### src/rtl/attempt_tracker.sv
// attempt_tracker: counts failed password attempts while a user is present,
// enforces a lockout after the third failure and clears the count on a
// successful entry or after a sustained absence.
module attempt_tracker #(
    parameter int unsigned SYNC_STAGES   = 2,
    parameter int unsigned ABSENT_CYCLES = 50_000_000,
    parameter int unsigned LOCK_CYCLES   = 500_000_000,
    parameter int unsigned CNT_W         = 29
) (
    input  logic       clk,
    input  logic       rst_n,
    input  logic       presence,
    input  logic       fail,
    input  logic       pass,
    output logic [1:0] attempts,
    output logic       locked,
    output logic       present_sync
);

    localparam logic [CNT_W-1:0] ABSENT_LAST = CNT_W'(ABSENT_CYCLES - 1);
    localparam logic [CNT_W-1:0] LOCK_LAST   = CNT_W'(LOCK_CYCLES - 1);
    localparam logic [63:0]      CNT_SPAN    = 64'd1 << CNT_W;
    localparam logic [1:0]       ATT_MAX     = 2'd3;

    // Elaboration-time sanity checks on the parameter set
    generate
        if (SYNC_STAGES < 2) begin : g_bad_sync
            $error("attempt_tracker: SYNC_STAGES must be at least 2");
        end
        if ((ABSENT_CYCLES == 0) || (LOCK_CYCLES == 0)) begin : g_bad_zero
            $error("attempt_tracker: ABSENT_CYCLES and LOCK_CYCLES must be non-zero");
        end
        if ((64'(ABSENT_CYCLES) > CNT_SPAN) || (64'(LOCK_CYCLES) > CNT_SPAN)) begin : g_bad_width
            $error("attempt_tracker: CNT_W too narrow for ABSENT_CYCLES/LOCK_CYCLES");
        end
    endgenerate

    typedef enum logic [1:0] {
        S_IDLE   = 2'd0,
        S_ARMED  = 2'd1,
        S_LOCKED = 2'd2
    } state_t;

    state_t                 r_state;
    state_t                 w_state_nxt;
    logic [SYNC_STAGES-1:0] r_sync;
    logic                   r_fail_q;
    logic                   r_pass_q;
    logic [CNT_W-1:0]       r_timer;
    logic [CNT_W-1:0]       w_timer_nxt;
    logic [CNT_W-1:0]       r_absent;
    logic [CNT_W-1:0]       w_absent_nxt;
    logic [1:0]             r_attempts;
    logic [1:0]             w_attempts_nxt;
    logic                   r_locked;
    logic                   w_locked_nxt;

    logic w_present;
    logic w_fail_rise;
    logic w_pass_rise;
    logic w_lock_done;

    assign w_present    = r_sync[SYNC_STAGES-1];
    assign w_fail_rise  = fail & ~r_fail_q;
    assign w_pass_rise  = pass & ~r_pass_q;
    assign w_lock_done  = (r_timer == LOCK_LAST);

    assign attempts     = r_attempts;
    assign locked       = r_locked;
    assign present_sync = w_present;

    // Presence synchronizer and fail/pass edge-detect history
    always_ff @(posedge clk or negedge rst_n) begin
        if (!rst_n) begin
            r_sync   <= '0;
            r_fail_q <= 1'b0;
            r_pass_q <= 1'b0;
        end else begin
            r_sync   <= {r_sync[SYNC_STAGES-2:0], presence};
            r_fail_q <= fail;
            r_pass_q <= pass;
        end
    end

    // State, timers and registered outputs
    always_ff @(posedge clk or negedge rst_n) begin
        if (!rst_n) begin
            r_state    <= S_IDLE;
            r_timer    <= '0;
            r_absent   <= '0;
            r_attempts <= 2'd0;
            r_locked   <= 1'b0;
        end else begin
            r_state    <= w_state_nxt;
            r_timer    <= w_timer_nxt;
            r_absent   <= w_absent_nxt;
            r_attempts <= w_attempts_nxt;
            r_locked   <= w_locked_nxt;
        end
    end

    // Next-state, timer and attempt-count decode
    always_comb begin
        w_state_nxt    = r_state;
        w_timer_nxt    = r_timer;
        w_absent_nxt   = r_absent;
        w_attempts_nxt = r_attempts;

        case (r_state)
            S_IDLE: begin
                if (w_present) begin
                    w_state_nxt = S_ARMED;
                    w_timer_nxt = '0;
                end
            end

            S_ARMED: begin
                // Timer tracks consecutive absent cycles; any present cycle restarts it
                if (w_present) begin
                    w_timer_nxt = '0;
                end else begin
                    w_timer_nxt = r_timer + CNT_W'(1);
                end

                if (!w_present && (r_timer == ABSENT_LAST)) begin
                    w_attempts_nxt = 2'd0;
                    w_timer_nxt    = '0;
                    w_state_nxt    = S_IDLE;
                end else if (w_pass_rise) begin
                    w_attempts_nxt = 2'd0;
                end else if (w_fail_rise && (r_attempts != ATT_MAX)) begin
                    w_attempts_nxt = r_attempts + 2'd1;
                    if (r_attempts == (ATT_MAX - 2'd1)) begin
                        w_state_nxt  = S_LOCKED;
                        w_timer_nxt  = '0;
                        w_absent_nxt = '0;
                    end
                end
            end

            S_LOCKED: begin
                // Lock timer saturates at its last value, which marks lock_done
                if (!w_lock_done) begin
                    w_timer_nxt = r_timer + CNT_W'(1);
                end

                // Absence only counts once the lock has expired
                if (w_present || !w_lock_done) begin
                    w_absent_nxt = '0;
                end else if (r_absent == ABSENT_LAST) begin
                    w_attempts_nxt = 2'd0;
                    w_timer_nxt    = '0;
                    w_absent_nxt   = '0;
                    w_state_nxt    = S_IDLE;
                end else begin
                    w_absent_nxt = r_absent + CNT_W'(1);
                end
            end

            default: begin
                w_state_nxt    = S_IDLE;
                w_timer_nxt    = '0;
                w_absent_nxt   = '0;
                w_attempts_nxt = 2'd0;
            end
        endcase

        w_locked_nxt = (w_state_nxt == S_LOCKED);
    end

endmodule

### config.mk
export PLATFORM = asap7
export DESIGN_NAME = attempt_tracker
export DESIGN_NICKNAME = d
export VERILOG_FILES = /design/src/rtl/attempt_tracker.sv
export SDC_FILE = /design/constraint.sdc
export NUM_CORES = 1
export LEC_CHECK = 0
export ABC_AREA = 1
export BUFFER_PORTS_ARGS = -buffer_cell BUFx2_ASAP7_75t_R
export CORE_UTILIZATION = 55
export CORNER = WC
export CTS_CLUSTER_SIZE = 10
export DETAILED_ROUTE_END_ITERATION = 8
export GPL_ROUTABILITY_DRIVEN = 0
export HOLD_SLACK_MARGIN = 3.0
export PLACE_DENSITY = 0.73
export SLEW_MARGIN = 25
export SYNTH_ARGS = -nofsm -noshare
export SYNTH_HDL_FRONTEND = slang
export SYNTH_SLANG_ARGS = --single-unit
### constraint.sdc
# times in ps, capacitances in fF
create_clock -name clk -period 645 [get_ports clk]
set_input_delay 161.25 -clock clk [delete_from_list [all_inputs] [get_ports clk]]
set_output_delay 161.25 -clock clk [all_outputs]
set_load 5 [all_outputs]
==> results of run 1 <==
==> report_power, final <==
| group | internal, mW | switching [mW] | total [mW] |
|---|---|---|---|
| clock network | 0.0366 | 0.0339 | 0.0705 |
| logic | 0.0411 | 0.0675 | 0.109 |
| registers | 0.0851 | 0.0158 | 0.101 |
==> registers in the layout, summed over array words and instances (netlist names) <==
register / cells
r_pass_q: 1
r_state: 1
r_fail_q: 1
locked: 1
r_timer: 29
r_sync: 2
r_absent: 29
attempts: 2
==> what timing repair did <==
item,CTS,global route
hold buffers,0,0
endpoints found under the setup margin,0,17
gates resized for setup,0,2
endpoints found under the hold margin,0,0
setup buffers,0,4
==> synth_stat cells, drive strengths merged <==
library cell	instances
AO22	6
AND5	3
NOR2	54
AND2	22
NAND2	63
AOI21	20
XOR2	23
BUF	9
OAI22	11
OAI21	39
AO21	13
TIEHI	1
OR2	4
OR5	1
DFFASRHQN	66
INV	75
AND3	18
OR3	7
AND4	16
XNOR2	7
OA21	5
OR4	8
AO31	1
NOR3	8
NAND3	11
==> per-stage QoR <==
step,std cells,setup WS (ps),area [um2]
after floorplan,556,69.41,69.49
after global placement,644,32.19,72.27
after detailed placement,644,14.51,72.27
after CTS,660,11.48,74.08
after global routing,665,24.61,74.69
final,665,51.87,74.69
==> worst max-delay path, stage by stage, from the launching register on <==
cell	delay, ps
DFFASRHQNx1_ASAP7_75t_R	115
NOR2x2_ASAP7_75t_R	44
NAND3x2_ASAP7_75t_R	45
NOR3x2_ASAP7_75t_R	51
NAND3x2_ASAP7_75t_R	54
NOR2x2_ASAP7_75t_R	34
AND2x4_ASAP7_75t_R	36
AOI21x1_ASAP7_75t_R	16
BUFx4_ASAP7_75t_R	70
NOR2x2_ASAP7_75t_R	55
OAI21x1_ASAP7_75t_R	32
==> cell families after synthesis <==
logic type | synth area share
buf+inv | 0.06235
compound gates | 0.1674
xor+xnor | 0.07219
other cells | 0.0006563
simple gates | 0.3220
flops | 0.3754
==> final timing paths <==
check | start | end | slack (ps) | cells after the start
max | r_timer[0]$_DFFE_PN0P_ | r_timer[4]$_DFFE_PN0P_ | 52 | 10
min | r_sync[0]$_DFF_PN0_ | r_sync[1]$_DFF_PN0_ | 68 | 1
max reg2reg | r_timer[0]$_DFFE_PN0P_ | r_timer[4]$_DFFE_PN0P_ | 52 | 10
min reg2reg | r_sync[0]$_DFF_PN0_ | r_sync[1]$_DFF_PN0_ | 68 | 1
max in group asynchronous | rst_n | r_timer[26]$_DFFE_PN0P_ | 395 | 2
min in group asynchronous | rst_n | r_absent[15]$_DFFE_PN0P_ | 104 | 1
==> routing by layer <==
layer | routed length, um | part of all wire
M3 | 616 | 0.51
M6 | 0 | 0
M7 | 0 | 0
M4 | 106 | 0.087
M5 | 14 | 0.012
M2 | 474 | 0.39
==> layout make-up <==
class | instances | area [um2] | share of cell area
clock inverter | 3 | 0.2333 | 0.003123
multi-input combinational | 341 | 37.72 | 0.5050
inverter | 75 | 3.281 | 0.04392
sequential | 66 | 25.02 | 0.3350
tap | 80 | 2.333 | 0.03123
timing repair buffer | 21 | 1.648 | 0.02206
tie | 66 | 2.887 | 0.03865
clock buffer | 13 | 1.575 | 0.02108
==> run metrics, run 1 <==
cell taking the most area after synthesis DFFASRHQNx1_ASAP7_75t_R; Clk Tree Root Cell BUFx4_ASAP7_75t_R; cell row count 40; final-layout fill cell count 635; number of slew-limit violations in the final report 0; post-detailed-placement half-perimeter wirelength 905 um; DRC violation count after routing 0; router iterations before antenna repair 3; TritonCTS clock tree built; total die area 169.2 um2; RSZ-0062 raised after global routing false; GR Overflow Total 0; Critical Setup Path Class flop to flop; number of design-rule violations left by the first detailed-router iteration 92; H-tree depth 3; Std-Cell Core Area 118.4 um2; count of maximum capacitance violations 0; Avg Vias per Cell 6.780; most utilized layer in the global route result M2; most area-consuming cells after synthesis DFFASRHQNx1_ASAP7_75t_R 38%, NAND2x1_ASAP7_75t_R 8.3%, OAI21x1_ASAP7_75t_R 6.8%; hold crit path type flop to flop; fraction of the yosys area taken by sequential cells 0.3754; crit path launch type flop; power density cells 3759 mW/mm2; Total Routing Usage GR 0.09219; maximum fanout count along the critical path 16; M3 routing resource usage after global routing 0.1871; commonest cells after routing, fill and taps aside 75 x INVx1_ASAP7_75t_R, 66 x DFFASRHQNx1_ASAP7_75t_R, 66 x TIEHIx1_ASAP7_75t_R; Antenna Diode Count 0; Starting Density 0.5629; Yosys top cell area share 0.3754; DRT antenna net count 0; sum of internal, switching and leakage power 280.8 uW; distinct cell type count of the synthesized netlist 34; vias in the first global route 4093; smallest hold slack 67.95 ps; status finished clean; final period demand of the worst path 593.1 ps; critical path data required time 702 ps; worst supply voltage drop on vdd 1.393 mV; Slew headroom 0.3952; DR vias 4509; GRT M4 Usage 0.02297; global-route wire length before repair 1.986 mm; average footprint of a synthesized cell 0.1357 um2; maximum clock frequency 1.686 GHz; clk slew on worst S/H paths 32 ps; Ys Warns 1; Worst Tran Pin Value 193.5 ps; PortBufs 8; final standard cell utilization of the core 0.6309; number of top-level pins 9; final setup skew 6.854 ps; clock latency reported for the late side of the worst-skew pair 91 ps; share of final-layout standard cells stronger than drive strength 1 0.1846; floorplan die width 13.01 um; CTS buffer count 9; maximum number of pins on one net before global-route repair 53; most common cell after layout, fill and taps aside INVx1_ASAP7_75t_R; M2 demand-to-capacity share in global routing 0.2236; Max Buffers Root-to-Sink 2; area growth from synthesis to layout 12.08%; sinks on the clock net 66; Leakage 731.7 nW; Tcrit/Tclk final 0.9196; number of standard cells after synthesis 491; drt total wl 1.212 mm; element type at the critical path end flop; post-synth design cell area 66.65 um2; die span in y 13.01 um; number of hold violations in the final report 0; Arrival @ worst endpoint 650 ps; Post-Route Setup TNS 0 ps; per-cell routed wire length 1.823 um; synthesis-stage register bit count 66; Final Setup Violations 0; net count of the finished layout 585
Note: power is estimated with default switching activity, not from simulation.
==> run 2, diff against run 1 <==
--- a/config.mk
+++ b/config.mk
@@ -9,6 +9,7 @@
 export BUFFER_PORTS_ARGS = -buffer_cell BUFx2_ASAP7_75t_R
 export CORE_UTILIZATION = 55
 export CORNER = WC
+export CTS_BUF_LIST = BUFx8_ASAP7_75t_R
 export CTS_CLUSTER_SIZE = 10
 export DETAILED_ROUTE_END_ITERATION = 8
 export GPL_ROUTABILITY_DRIVEN = 0
==> run 2 against run 1 <==
  * Via count increased by 1.2%
  * Final cell count decreased by 0.45%
  * Critical endpoint is now r_timer[0]$_DFFE_PN0P_
  * Clock-buffer cell count decreased by 3
  * Highest routed layer unchanged
  * Largest cell class unchanged
  * Fmax decreased by 3.7%
==> run metrics, run 2 (synthesis gave the netlist of run 1 again) <==
registers with the most flip-flops r_absent x29, r_timer x29 (unchanged); post-detailed-placement half-perimeter wirelength 905 um (unchanged); worst hold path endpoint r_sync[1]$_DFF_PN0_ (unchanged); crit path launch type flop (unchanged); number of hold violations in the final report 0 (unchanged); router iterations before antenna repair 4 (was 3); DRC violation count after routing 0 (unchanged); global-route wire length before repair 1.985 mm (was 1.986 mm); status finished clean (unchanged); startpoint of the worst hold path r_sync[0]$_DFF_PN0_ (unchanged); sinks on the clock net 66 (unchanged); vias in the first global route 4125 (was 4093); TritonCTS clock tree built (unchanged); number of slew-limit violations in the final report 0 (unchanged); Critical Setup Path Class flop to flop (unchanged); count of maximum capacitance violations 0 (unchanged); Leakage 732.2 nW (was 731.7 nW); worst supply voltage drop on vdd 1.435 mV (was 1.393 mV); critical path data required time 688 ps (was 702 ps); design area 74.81 um2 (was 74.69 um2); sum of internal, switching and leakage power 289.8 uW (was 280.8 uW); Post-Route Setup TNS 0 ps (unchanged); sequence of cells on the critical path NOR2x2, NAND3x2, NOR3x2, NAND3x2, NOR2x2, AND2x4, AOI21x1, BUFx4, NOR2x2, OAI21x1 (unchanged); clock latency reported for the late side of the worst-skew pair 75 ps (was 91 ps); Avg Vias per Cell 6.890 (was 6.780); per-cell routed wire length 1.844 um (was 1.823 um); worst flop-to-flop path startpoint r_timer[0]$_DFFE_PN0P_ (unchanged); commonest cells after routing, fill and taps aside 76 x INVx1_ASAP7_75t_R, 66 x DFFASRHQNx1_ASAP7_75t_R, 66 x TIEHIx1_ASAP7_75t_R (was 75 x INVx1_ASAP7_75t_R, 66 x DFFASRHQNx1_ASAP7_75t_R, 66 x TIEHIx1_ASAP7_75t_R); clk slew on worst S/H paths 22 ps (was 32 ps); GR Overflow Total 0 (unchanged); Post-DP Area 72.27 um2 (unchanged); sum of M4 wire segment lengths after detailed routing 107 um (was 106 um); RSZ-0062 raised after global routing false (unchanged); final period demand of the worst path 615.6 ps (was 593.1 ps); die span in y 13.01 um (unchanged); H-tree depth 3 (unchanged); destination of the worst register-to-register timing path r_timer[0]$_DFFE_PN0P_ (was r_timer[4]$_DFFE_PN0P_); Max Buffers Root-to-Sink 2 (unchanged); Tcrit/Tclk final 0.9544 (was 0.9196); FF-to-FF path depth 10 (unchanged); maximum fanout count along the critical path 16 (unchanged); maximum clock frequency 1.624 GHz (was 1.686 GHz); Final Setup Violations 0 (unchanged); number of top-level pins 9 (unchanged); hold depth 1 (unchanged); floorplan die width 13.01 um (unchanged); length of routed wiring on M2 478 um (was 474 um); hold crit path type flop to flop (unchanged); DRT antenna net count 0 (unchanged); cell class contributing the biggest share of worst-path delay simple AND/OR/NAND/NOR gates (unchanged); Antenna Diode Count 0 (unchanged); drt total wl 1.221 mm (was 1.212 mm); Starting Density 0.5629 (unchanged); Arrival @ worst endpoint 658 ps (was 650 ps); worst path buffer plus inverter count 1 (unchanged); share of final-layout standard cells stronger than drive strength 1 0.1787 (was 0.1846); setup slack of the worst register-to-register path 29 ps (was 52 ps); final-layout fill cell count 635 (unchanged); area growth from synthesis to layout 12.25% (was 12.08%); cell row count 40 (unchanged); most common cell after layout, fill and taps aside INVx1_ASAP7_75t_R (unchanged); final setup skew 4.465 ps (was 6.854 ps); highest cell delay on the worst timing path 111 ps (was 115 ps); number of design-rule violations left by the first detailed-router iteration 81 (was 92); Slew headroom 0.3870 (was 0.3952); maximum number of pins on one net before global-route repair 53 (unchanged); PortBufs 8 (unchanged); DR vias 4561 (was 4509); CTS buffer count 9 (unchanged); power density cells 3874 mW/mm2 (was 3759 mW/mm2); Crit path top cell by count NOR2x2_ASAP7_75t_R (unchanged); Std-Cell Core Area 118.4 um2 (unchanged); Total Routing Usage GR 0.09206 (was 0.09219); Worst Tran Pin Value 196.1 ps (was 193.5 ps); M3 WL 622 um (was 616 um); Clk Tree Root Cell BUFx8_ASAP7_75t_R (was BUFx4_ASAP7_75t_R); total die area 169.2 um2 (unchanged); net count of the finished layout 582 (was 585); Max stage delay cell, worst path DFFASRHQNx1_ASAP7_75t_R (unchanged); element type at the critical path end flop (unchanged)
-- run 2: cell types whose count changed in the layout (fill, tap and decap cells not counted) --
cell / delta
BUFx2_ASAP7_75t_R: -4
BUFx4_ASAP7_75t_R: -9
BUFx10_ASAP7_75t_R: -2
BUFx8_ASAP7_75t_R: +9
INVx2_ASAP7_75t_R: +2
INVx1_ASAP7_75t_R: +1
-- run 2: worst max path at each step --
| stage | to | depth (start not counted) | slack, ps | start |
|---|---|---|---|---|
| 2_1_floorplan | r_timer[22]$_DFFE_PN0P_ | 9 | 69 | r_timer[1]$_DFFE_PN0P_ |
| 3_3_place_gp | r_timer[13]$_DFFE_PN0P_ | 10 | 32 | r_timer[1]$_DFFE_PN0P_ |
| 3_5_place_dp | r_timer[19]$_DFFE_PN0P_ | 10 | 15 | r_timer[1]$_DFFE_PN0P_ |
| 4_1_cts | r_timer[19]$_DFFE_PN0P_ | 10 | 14 | r_timer[1]$_DFFE_PN0P_ |
| 5_1_grt | r_timer[0]$_DFFE_PN0P_ | 10 | 0.5 | r_timer[0]$_DFFE_PN0P_ |
| 6_report | r_timer[0]$_DFFE_PN0P_ | 10 | 29 | r_timer[0]$_DFFE_PN0P_ |
-- run 2: layer usage --
layer	up-vias	GRT usage	share of wire
M1	1711	-	-
M2	2607	0.2221	0.39
M3	232	0.1878	0.51
M4	11	0.02154	0.088
M5	0	0.01854	0.0098
M6	0	0	0
M7	-	0	0
-- run 2: layout make-up --
class                           count  area (um2)  area share
Tie cell                           66       2.887     0.03859
Sequential cell                    66       25.02      0.3344
Clock inverter                      6      0.3937    0.005262
Multi-Input combinational cell    341       37.72      0.5042
Timing Repair Buffer               18       1.429     0.01910
Clock buffer                       10       1.750     0.02339
Tap cell                           80       2.333     0.03118
Inverter                           75       3.281     0.04385
-- run 2: metrics by stage --
step	worst slack (ps)	hold WS, ps	utilization	cells
after floorplan	69.41	67.23	-	556
after global placement	32.19	67.63	0.6105	644
after detailed placement	14.51	68.17	0.6105	644
after CTS	13.70	68.03	0.6286	660
after global routing	0.4508	69.69	0.6319	662
final	29.40	68.09	0.6319	662
-- run 2: timing repair --
item	CTS	global route
endpoints found under the setup margin	0	17
setup buffers	0	1
gates resized for setup	0	2
hold buffers	0	0
-- run 2: power by group --
part           internal (mW)  switching (mW)  leakage (nW)  total, mW
registers             0.0855          0.0159           128      0.102
logic                 0.0411          0.0678           566      0.110
clock network         0.0434          0.0353          38.3     0.0788
